## src/rtl/mul_err_pkg.sv

```systemverilog
// Shared types and helpers for the approximate-multiplier error monitor.
// Optional worst-operand capture is enabled with MUL_ERR_WORST_CAPTURE_EN.
package mul_err_pkg;

    typedef enum logic [1:0] {IDLE, RUN, DRAIN, DONE} state_e;

    localparam int DW_DEF = 8;
    localparam int PROD_W = 2 * DW_DEF;

    // Add two values and clamp to the all-ones value of a w-bit field (w <= 64).
    function automatic logic [63:0] sat_add(input logic [63:0] a, input logic [63:0] b,
                                            input int unsigned w);
        logic [64:0] s;
        logic [63:0] lim;
        lim = (w >= 64) ? '1 : ((64'd1 << w) - 64'd1);
        s   = {1'b0, a} + {1'b0, b};
        sat_add = (s > {1'b0, lim}) ? lim : s[63:0];
    endfunction

endpackage

```

## src/rtl/mul_err_pipe.sv

```systemverilog
// Scoring pipeline: exact product, absolute error, then a register stage feeding the stats.
// With MUL_ERR_WORST_CAPTURE_EN the operands travel alongside the error.
module mul_err_pipe
    import mul_err_pkg::*;
#(
    parameter int DATA_WIDTH = DW_DEF
) (
    input  logic                    clk_i,
    input  logic                    rst_n_i,
    input  logic                    flush_i,
    input  logic                    valid_i,
    input  logic [DATA_WIDTH-1:0]   a_i,
    input  logic [DATA_WIDTH-1:0]   b_i,
    input  logic [2*DATA_WIDTH-1:0] prod_i,
`ifdef MUL_ERR_WORST_CAPTURE_EN
    output logic [DATA_WIDTH-1:0]   a_o,
    output logic [DATA_WIDTH-1:0]   b_o,
`endif
    output logic                    active_o,
    output logic                    valid_o,
    output logic [2*DATA_WIDTH-1:0] err_o
);
    localparam int PW = 2 * DATA_WIDTH;

    logic [3:1]    vld_pipe_q;
    logic [PW-1:0] prod1_q, exact1_q, err2_q, err3_q;
`ifdef MUL_ERR_WORST_CAPTURE_EN
    logic [DATA_WIDTH-1:0] a1_q, b1_q, a2_q, b2_q, a3_q, b3_q;
`endif

    always_ff @(posedge clk_i or negedge rst_n_i) begin
        if (!rst_n_i) begin
            vld_pipe_q <= '0;
            prod1_q    <= '0;
            exact1_q   <= '0;
            err2_q     <= '0;
            err3_q     <= '0;
`ifdef MUL_ERR_WORST_CAPTURE_EN
            {a1_q, b1_q, a2_q, b2_q, a3_q, b3_q} <= '0;
`endif
        end else begin
            vld_pipe_q <= flush_i ? '0 : {vld_pipe_q[2:1], valid_i};
            if (valid_i) begin
                prod1_q  <= prod_i;
                exact1_q <= PW'(a_i) * PW'(b_i);
            end
            if (vld_pipe_q[1])
                err2_q <= (exact1_q >= prod1_q) ? exact1_q - prod1_q : prod1_q - exact1_q;
            if (vld_pipe_q[2])
                err3_q <= err2_q;
`ifdef MUL_ERR_WORST_CAPTURE_EN
            if (valid_i)       {a1_q, b1_q} <= {a_i, b_i};
            if (vld_pipe_q[1]) {a2_q, b2_q} <= {a1_q, b1_q};
            if (vld_pipe_q[2]) {a3_q, b3_q} <= {a2_q, b2_q};
`endif
        end
    end

    assign active_o = |vld_pipe_q;
    assign valid_o  = vld_pipe_q[3];
    assign err_o    = err3_q;
`ifdef MUL_ERR_WORST_CAPTURE_EN
    assign a_o = a3_q;
    assign b_o = b3_q;
`endif

endmodule

```

## src/rtl/mul_err_monitor.sv

```systemverilog
// Run controller and error statistics for scoring an approximate multiplier.
// Define MUL_ERR_WORST_CAPTURE_EN to add worst_a_o/worst_b_o.
module mul_err_monitor
    import mul_err_pkg::*;
#(
    parameter int DATA_WIDTH = DW_DEF,
    parameter int CNT_WIDTH  = 32,
    parameter int ACC_WIDTH  = 40
) (
    input  logic                    clk_i,
    input  logic                    rst_n_i,
    input  logic                    clear_i,
    input  logic                    start_i,
    input  logic [CNT_WIDTH-1:0]    run_len_i,
    input  logic                    in_valid_i,
    output logic                    in_ready_o,
    input  logic [DATA_WIDTH-1:0]   in_a_i,
    input  logic [DATA_WIDTH-1:0]   in_b_i,
    input  logic [2*DATA_WIDTH-1:0] in_prod_i,
    output logic                    busy_o,
    output logic                    done_o,
    output logic [CNT_WIDTH-1:0]    sample_cnt_o,
    output logic [CNT_WIDTH-1:0]    mismatch_cnt_o,
    output logic [ACC_WIDTH-1:0]    err_sum_o,
`ifdef MUL_ERR_WORST_CAPTURE_EN
    output logic [DATA_WIDTH-1:0]   worst_a_o,
    output logic [DATA_WIDTH-1:0]   worst_b_o,
`endif
    output logic [2*DATA_WIDTH-1:0] err_max_o
);
    localparam int PW = 2 * DATA_WIDTH;

    state_e                 state_q, state_d;
    logic [CNT_WIDTH-1:0]   run_len_q, run_len_d, acc_q, acc_d;
    logic [CNT_WIDTH-1:0]   cnt_q, cnt_d, mm_q, mm_d;
    logic [ACC_WIDTH-1:0]   sum_q, sum_d;
    logic [PW-1:0]          max_q, max_d, err;
    logic                   in_ready_q, in_ready_d, busy_q, busy_d, done_q, done_d;
    logic                   accept, restart, pipe_active, pipe_valid;
`ifdef MUL_ERR_WORST_CAPTURE_EN
    logic [DATA_WIDTH-1:0]  wa_q, wa_d, wb_q, wb_d, pa, pb;
`endif

    assign accept = in_valid_i & in_ready_q;

    mul_err_pipe #(.DATA_WIDTH(DATA_WIDTH)) u_pipe (
        .clk_i    (clk_i),
        .rst_n_i  (rst_n_i),
        .flush_i  (clear_i),
        .valid_i  (accept),
        .a_i      (in_a_i),
        .b_i      (in_b_i),
        .prod_i   (in_prod_i),
`ifdef MUL_ERR_WORST_CAPTURE_EN
        .a_o      (pa),
        .b_o      (pb),
`endif
        .active_o (pipe_active),
        .valid_o  (pipe_valid),
        .err_o    (err)
    );

    always_comb begin
        state_d   = state_q;
        run_len_d = run_len_q;
        acc_d     = acc_q;
        restart   = 1'b0;
        case (state_q)
            IDLE, DONE: if (start_i) begin
                state_d   = RUN;
                run_len_d = run_len_i;
                acc_d     = '0;
                restart   = 1'b1;
            end
            RUN: begin
                if (accept) acc_d = acc_q + CNT_WIDTH'(1);
                if (acc_d == run_len_q) state_d = DRAIN;
            end
            DRAIN: if (!pipe_active) state_d = DONE;
            default: state_d = IDLE;
        endcase
        if (clear_i) begin
            state_d = IDLE;
            acc_d   = '0;
            restart = 1'b0;
        end
        in_ready_d = (state_d == RUN) && (acc_d < run_len_d);
        busy_d     = (state_d == RUN) || (state_d == DRAIN);
        done_d     = (state_d == DONE);
    end

    // Stats see the sample three edges after acceptance; start and clear both wipe them.
    always_comb begin
        cnt_d = cnt_q;
        mm_d  = mm_q;
        sum_d = sum_q;
        max_d = max_q;
`ifdef MUL_ERR_WORST_CAPTURE_EN
        wa_d = wa_q;
        wb_d = wb_q;
`endif
        if (restart || clear_i) begin
            cnt_d = '0;
            mm_d  = '0;
            sum_d = '0;
            max_d = '0;
`ifdef MUL_ERR_WORST_CAPTURE_EN
            wa_d = '0;
            wb_d = '0;
`endif
        end else if (pipe_valid) begin
            cnt_d = CNT_WIDTH'(sat_add(64'(cnt_q), 64'd1, CNT_WIDTH));
            if (err != '0) mm_d = CNT_WIDTH'(sat_add(64'(mm_q), 64'd1, CNT_WIDTH));
            sum_d = ACC_WIDTH'(sat_add(64'(sum_q), 64'(err), ACC_WIDTH));
            if (err > max_q) begin
                max_d = err;
`ifdef MUL_ERR_WORST_CAPTURE_EN
                wa_d = pa;
                wb_d = pb;
`endif
            end
        end
    end

    always_ff @(posedge clk_i or negedge rst_n_i) begin
        if (!rst_n_i) begin
            state_q    <= IDLE;
            run_len_q  <= '0;
            acc_q      <= '0;
            in_ready_q <= 1'b0;
            busy_q     <= 1'b0;
            done_q     <= 1'b0;
            cnt_q      <= '0;
            mm_q       <= '0;
            sum_q      <= '0;
            max_q      <= '0;
`ifdef MUL_ERR_WORST_CAPTURE_EN
            wa_q <= '0;
            wb_q <= '0;
`endif
        end else begin
            state_q    <= state_d;
            run_len_q  <= run_len_d;
            acc_q      <= acc_d;
            in_ready_q <= in_ready_d;
            busy_q     <= busy_d;
            done_q     <= done_d;
            cnt_q      <= cnt_d;
            mm_q       <= mm_d;
            sum_q      <= sum_d;
            max_q      <= max_d;
`ifdef MUL_ERR_WORST_CAPTURE_EN
            wa_q <= wa_d;
            wb_q <= wb_d;
`endif
        end
    end

    assign in_ready_o     = in_ready_q;
    assign busy_o         = busy_q;
    assign done_o         = done_q;
    assign sample_cnt_o   = cnt_q;
    assign mismatch_cnt_o = mm_q;
    assign err_sum_o      = sum_q;
    assign err_max_o      = max_q;
`ifdef MUL_ERR_WORST_CAPTURE_EN
    assign worst_a_o = wa_q;
    assign worst_b_o = wb_q;
`endif

endmodule

```

## config.mk

```make
export PLATFORM = asap7
export DESIGN_NAME = mul_err_monitor
export DESIGN_NICKNAME = d
export VERILOG_FILES = /design/src/rtl/mul_err_pkg.sv /design/src/rtl/mul_err_pipe.sv /design/src/rtl/mul_err_monitor.sv
export SDC_FILE = /design/constraint.sdc
export NUM_CORES = 1
export LEC_CHECK = 0
export BUFFER_PORTS_ARGS = -buffer_cell BUFx2_ASAP7_75t_R
export CORE_ASPECT_RATIO = 1.1
export CORE_MARGIN = 1.5
export CORE_UTILIZATION = 50
export CORNER = TC
export DETAILED_ROUTE_END_ITERATION = 6
export PLACE_DENSITY = 0.77
export SLEW_MARGIN = 15
export SYNTH_ARGS = -nofsm -noshare
export SYNTH_HDL_FRONTEND = slang
export SYNTH_SLANG_ARGS = --single-unit
```

## constraint.sdc

```tcl
# times in ps, capacitances in fF
create_clock -name clk_i -period 2480 [get_ports clk_i]
set_input_delay 496 -clock clk_i [delete_from_list [all_inputs] [get_ports clk_i]]
set_output_delay 496 -clock clk_i [all_outputs]
set_load 2 [all_outputs]
```

# After elaboration in Yosys (flattened, before gate mapping)
# Index checks and enable logic that the tools add are counted.
# totals
output_inout_bits	123
regBits	256
# classes
mux	30
n_addsub	6
n_mul	1
reduce_logical	12
eq_ne	7
order_cmp	6
n_bitwise	1
# op_table
cell	count
$mux W32	13
$mux W40	3
$add A32 B1 Y33 const B	2
$gt A33 B32 Y1 const B	2
$mux W16	4
$pmux W32 S2	1
$add A40 B16 Y41	1
$gt A41 B40 Y1 const B	1
$add A32 B1 Y32 const B	1
$eq A32 B32 Y1	1
$lt A32 B32 Y1	1
$sub A16 B16 Y16	2
$ge A16 B16 Y1	1
$gt A16 B16 Y1	1
$mul A8 B8 Y16	1
$reduce_bool A16 Y1	1
$eq A2 B2 Y1 const B	4
$mux W2	4
$pmux W2 S3	1
$reduce_bool A2 Y1	3
$eq A2 B1 Y1 const B	2
$reduce_and A2 Y1	2
$mux W1	3
$mux W3	1
6 further kinds	7

# Logic depth before layout (Yosys ltp)
# depth
ltp_word	9
depth_mapped	24
ltp_nobuf	23

# Modules after synthesis
# A second synthesis with hierarchy kept.
# hier_totals
cells_unflattened	2296
area_unflattened_um2	295.682
# by_module_without_submodules
module	cells_per_inst	n_inst	seq_area_each_um2	area_per_inst_um2
mul_err_monitor	1543	1	71.646	200.810
mul_err_pipe	753	1	25.398	94.872

# Worst setup path after synthesis
# Ideal clock, no wire load.
# synth_timing
kind	input port to flip-flop
startpoint	input port in_a_i[1]
endpoint	register u_pipe.exact1_q[15]
slack_ps	1283.8
setup_ps	24.8
required_ps	2455.2
arrival_ps	1171.4
stages	24
path_buffers	1
cell_sequence	BUFx2 -> AND2x2 -> AND3x1 -> FAx1 -> XOR2x2 -> FAx1 -> INVx1 -> FAx1 -> INVx1 -> FAx1 -> INVx1 -> FAx1 -> MAJx2 -> MAJx2 -> MAJx2 -> MAJx2 -> OA21x2 -> OA21x2 -> OR3x1 -> OA21x2 -> MAJx2 -> OR2x2 -> OA211x2 -> AOI21x1
# synth_between
elab_chain_cells	1
# synth_lines
item	line	rtl
start, declared	mul_err_monitor.sv:17	input logic [DATA_WIDTH-1:0] in_a_i,
$mul A8 B8 Y16	mul_err_pipe.sv:45	exact1_q <= PW'(a_i) * PW'(b_i);
end signal, assigned	mul_err_pipe.sv:45	
end, declared	mul_err_pipe.sv:26	logic [PW-1:0] prod1_q, exact1_q, err2_q, err3_q;
# Every way passes these cells.
# A chain may end at the register's enable or synchronous reset.

# Worst setup path after layout
# layout_timing
startpoint	input port in_b_i[3]
endpoint	register u_pipe.exact1_q[15]
# layout_between
elab_chain_cells	1
# layout_lines
item	line	rtl
start, declared	mul_err_monitor.sv:18	input logic [DATA_WIDTH-1:0] in_b_i,
$mul A8 B8 Y16	mul_err_pipe.sv:45	
# Every way passes these cells.

==> results.md <==
* Combinational Power Share at 49.5%
* Clk pwr share at 21.2%
* ANT cells at 0
* Switching Fraction at 38.5%
* Most used DFF post-synth: DFFASRHQNx1
* DRT Pass-1 Iters at 6
* Crit path required time at 2536 ps
* Routed WL at 6.15 mm
* Dpl cells at 2716
* Final Total Pwr at 427 µW
* Yosys warns at 1
* Worst r2r src: u_pipe.err_o[0]
* Worst Path Max Fanout at 8
* Hold Violations, Final at 0
* Worst-Skew Late Latency at 86 ps
* Count of cell types in the netlist at 45
* Iteration-0 DRC Markers at 485
* Reg2Reg Depth at 15
* Placer Congestion at 0.583
* Power density of the placed cells at 1360 nW/µm²
* Core area at 566 µm²
* Resized Gates After CTS at 0
* Worst hold path class: reg -> reg
* Crit path largest cell delay at 69 ps
* Vias post-DR at 21100
* Worst setup SP type: input pin
* Crit path capture: u_pipe.exact1_q[15]
* Max stage delay cell, worst path: FAx1
* Psw at 164 µW
* I/O pin count at 192
* Cell area after synthesis at 287 µm²
* Port Buffers at 191
* Setup TNS at 0 ps
* Die Wd at 25.8 µm
* Critical Path End Type: flip-flop
* Pint at 262 µW
* Synthesized area per cell at 0.130 µm²
* Setup Fix Bufs, Post-CTS at 0
* Clock H-tree levels at 1
* Outcome: finished clean
* Critical Path AT at 1206 ps
* Grt ovf at 0
* Max Root-Sink Buffers at 3
* F_max at 0.869 GHz
* Fin crit share at 46.4%
* Clock skew after layout at 8.69 ps
* Die height at 28.1 µm
* Largest net degree at the start of global routing at 155
* Cts hold-fix bufs at 0
* Max Slew Vio Count at 0
* Period minus WS final at 1150 ps
* NumNets Final at 2660
* Vias in the first global route at 19100
* Post-Layout Cell Count at 2747
* Unrepaired setup endpoints after global routing: no
* P&R area growth vs syn at 9.92%
* FF-to-FF End: err_sum_o[36]
* Post-synthesis sequential area ratio at 33.9%
* Final ANT Viol Nets at 0
* Max VDD drop at 0.660 mV
* Root Driver: BUFx8
* Reg clk slew, reported paths at 16 ps
* Slew HR at 12.5%
* Leak at 0.239 µW
* Per-cell routed wire length at 2.24 µm
* Starting Density at 50.6%
* CTS tree: built
* Cell Rows at 92
* HPWL Detailed at 4.63 mm
* Tightest Pin Transition at 280 ps
* Flop pwr share at 29.3%
* Die area at 726 µm²
* Max_cap viols at 0
* Clk sinks at 256
* Number of CTS-inserted buffers at 16
* Routed vias/inst at 7.67
* DRC at 0
* Cells after Synth at 2211
* Setup-failing EPs final at 0
* Final WS setup at 1330 ps
* Reg-to-reg slack, setup at 1641 ps
* Worst path cell trace: BUFx2 -> AND2x2 -> AND3x1 -> FAx1 -> XOR2x2 -> FAx1 -> INVx1 -> FAx1 -> INVx1 -> FAx1 -> INVx1 -> FAx1 -> MAJx2 -> MAJx2 -> MAJx2 -> MAJx2 -> OA21x2 -> OA21x2 -> OR3x1 -> OA21x2 -> MAJx2 -> OR2x2 -> OA211x2 -> AOI21x1
* Setup crit start: in_b_i[3]
* Async SR Flop Fraction at 100%
* First-pass GRT wire length at 9.75 mm
* Fraction of layout cells with a size suffix above 1 at 34.2%
* Crit Path Class: in -> reg
* Total global-route track usage at 9.86%
* Worst slack at placement at 1251 ps
* Yosys reg bits at 256
worst min path at each step:
stage                         start              end  slack (ps)  cells past startpoint
finish              sample_cnt_o[0]  sample_cnt_o[0]          63                      1
global route        sample_cnt_o[0]  sample_cnt_o[0]          66                      1
CTS                 sample_cnt_o[0]  sample_cnt_o[0]          63                      1
detailed placement  sample_cnt_o[0]  sample_cnt_o[0]          64                      1
global placement      err_sum_o[39]    err_sum_o[39]          63                      1
floorplan             err_sum_o[39]    err_sum_o[39]          59                      1
power by group through the flow:
stage	clock network, µW	logic [µW]	registers [µW]
floorplan	0	202	116
global placement	0	208	127
detailed placement	0	210	127
CTS	91.7	211	125
global route	95.2	221	126
finish	90.5	211	125
metrics by stage:
stage,util [%],hold slack (ps),cell area [µm²]
3_5_place_dp,54.4,63.8,308
4_1_cts,55.5,63.4,314
5_1_grt,55.6,65.7,315
3_3_place_gp,54.4,62.7,308
2_1_floorplan,-,59.2,298
6_report,55.6,63.1,315
flip-flops by register name, summed over array words and instances, names as in the netlist:
register / flops
in_ready_o: 1
u_pipe.err2_q: 16
acc_q: 32
busy_o: 1
u_pipe.exact1_q: 16
mismatch_cnt_o: 32
run_len_q: 32
sample_cnt_o: 32
state_q: 2
u_pipe.err_o: 16
err_sum_o: 40
done_o: 1
u_pipe.prod1_q: 16
u_pipe.vld_pipe_q: 3
err_max_o: 16
cell type report:
cell class / instances / area, µm²
clock buffers: 22 / 5.58
clock inverters: 4 / 0.306
fillers: 2887 / 251
inverters: 335 / 14.7
multi-input cells: 1487 / 165
flip-flops and latches: 256 / 97.0
well taps: 184 / 5.37
tie cells: 256 / 11.2
repair buffers: 203 / 15.8
critical path: cells and delay by family:
kind | cells | cell delay, ps
XOR/XNOR | 1 | 47
adder cells (fa/ha/maj) | 10 | 341
AO/OA/AOI/OAI | 5 | 121
buffers and inverters | 4 | 83
AND/OR/NAND/NOR | 4 | 114
layout by cell type, fill, tap and decap left out, drive strengths merged, types with 64 or more instances in the layout:
| master | count |
|---|---|
| DFFASRHQN | 256 |
| BUF | 225 |
| NOR2 | 74 |
| AND3 | 67 |
| OR3 | 113 |
| AO21 | 177 |
| OA21 | 91 |
| OA211 | 116 |
| OAI21 | 64 |
| MAJ | 68 |
| XNOR2 | 133 |
| AND2 | 116 |
| INV | 339 |
| TIEHI | 256 |
| NAND2 | 117 |
routing by layer:
metal	part of all wire [%]	GRT usage (%)	routed length, µm
M5	2.4	1.76	146
M3	51	21.1	3170
M4	11	2.23	650
M6	0.033	0	2
M2	36	22.8	2190
M7	0	0	0
cells by family after synthesis:
kind of cell	after synthesis	share of synthesized area [%]
compound gates	580	22.5
xor+xnor	163	9.12
fa+ha+maj	104	5.68
buf+inv	467	8.54
flops	256	33.9
other cells	1	0.0153
simple gates	640	20.3
Yosys cell counts, types with 3 or more instances:
cell | number | area share [%]
AOI221x1 | 3 | 0.21
DFFASRHQNx1 | 256 | 34
OA222x2 | 3 | 0.18
AND2x2 | 116 | 3.5
OR3x1 | 112 | 3.4
AND3x1 | 67 | 2.0
AO22x1 | 9 | 0.41
FAx1 | 36 | 2.6
OR2x2 | 56 | 1.7
AO22x2 | 6 | 0.31
AO21x1 | 169 | 5.2
XOR2x2 | 30 | 1.7
XNOR2x2 | 133 | 7.4
INVx1 | 335 | 5.1
OA21x2 | 91 | 3.2
AO221x1 | 18 | 0.92
OAI22x1 | 9 | 0.46
BUFx2 | 127 | 3.2
AO31x2 | 6 | 0.49
OR4x1 | 43 | 1.5
MAJx2 | 68 | 3.1
NOR2x1 | 73 | 2.2
AND4x1 | 25 | 0.89
OAI21x1 | 64 | 2.6
AO32x1 | 12 | 0.49
AOI211x1 | 3 | 0.18
BUFx3 | 3 | 0.092
OA22x2 | 7 | 0.36
NAND2x1 | 116 | 3.5
AO21x2 | 8 | 0.28
OA211x2 | 116 | 4.7
OR5x1 | 16 | 0.65
AOI22x1 | 5 | 0.25
AOI21x1 | 46 | 1.9
AND5x1 | 10 | 0.41
No activity file was read; power rests on OpenSTA's default activity.
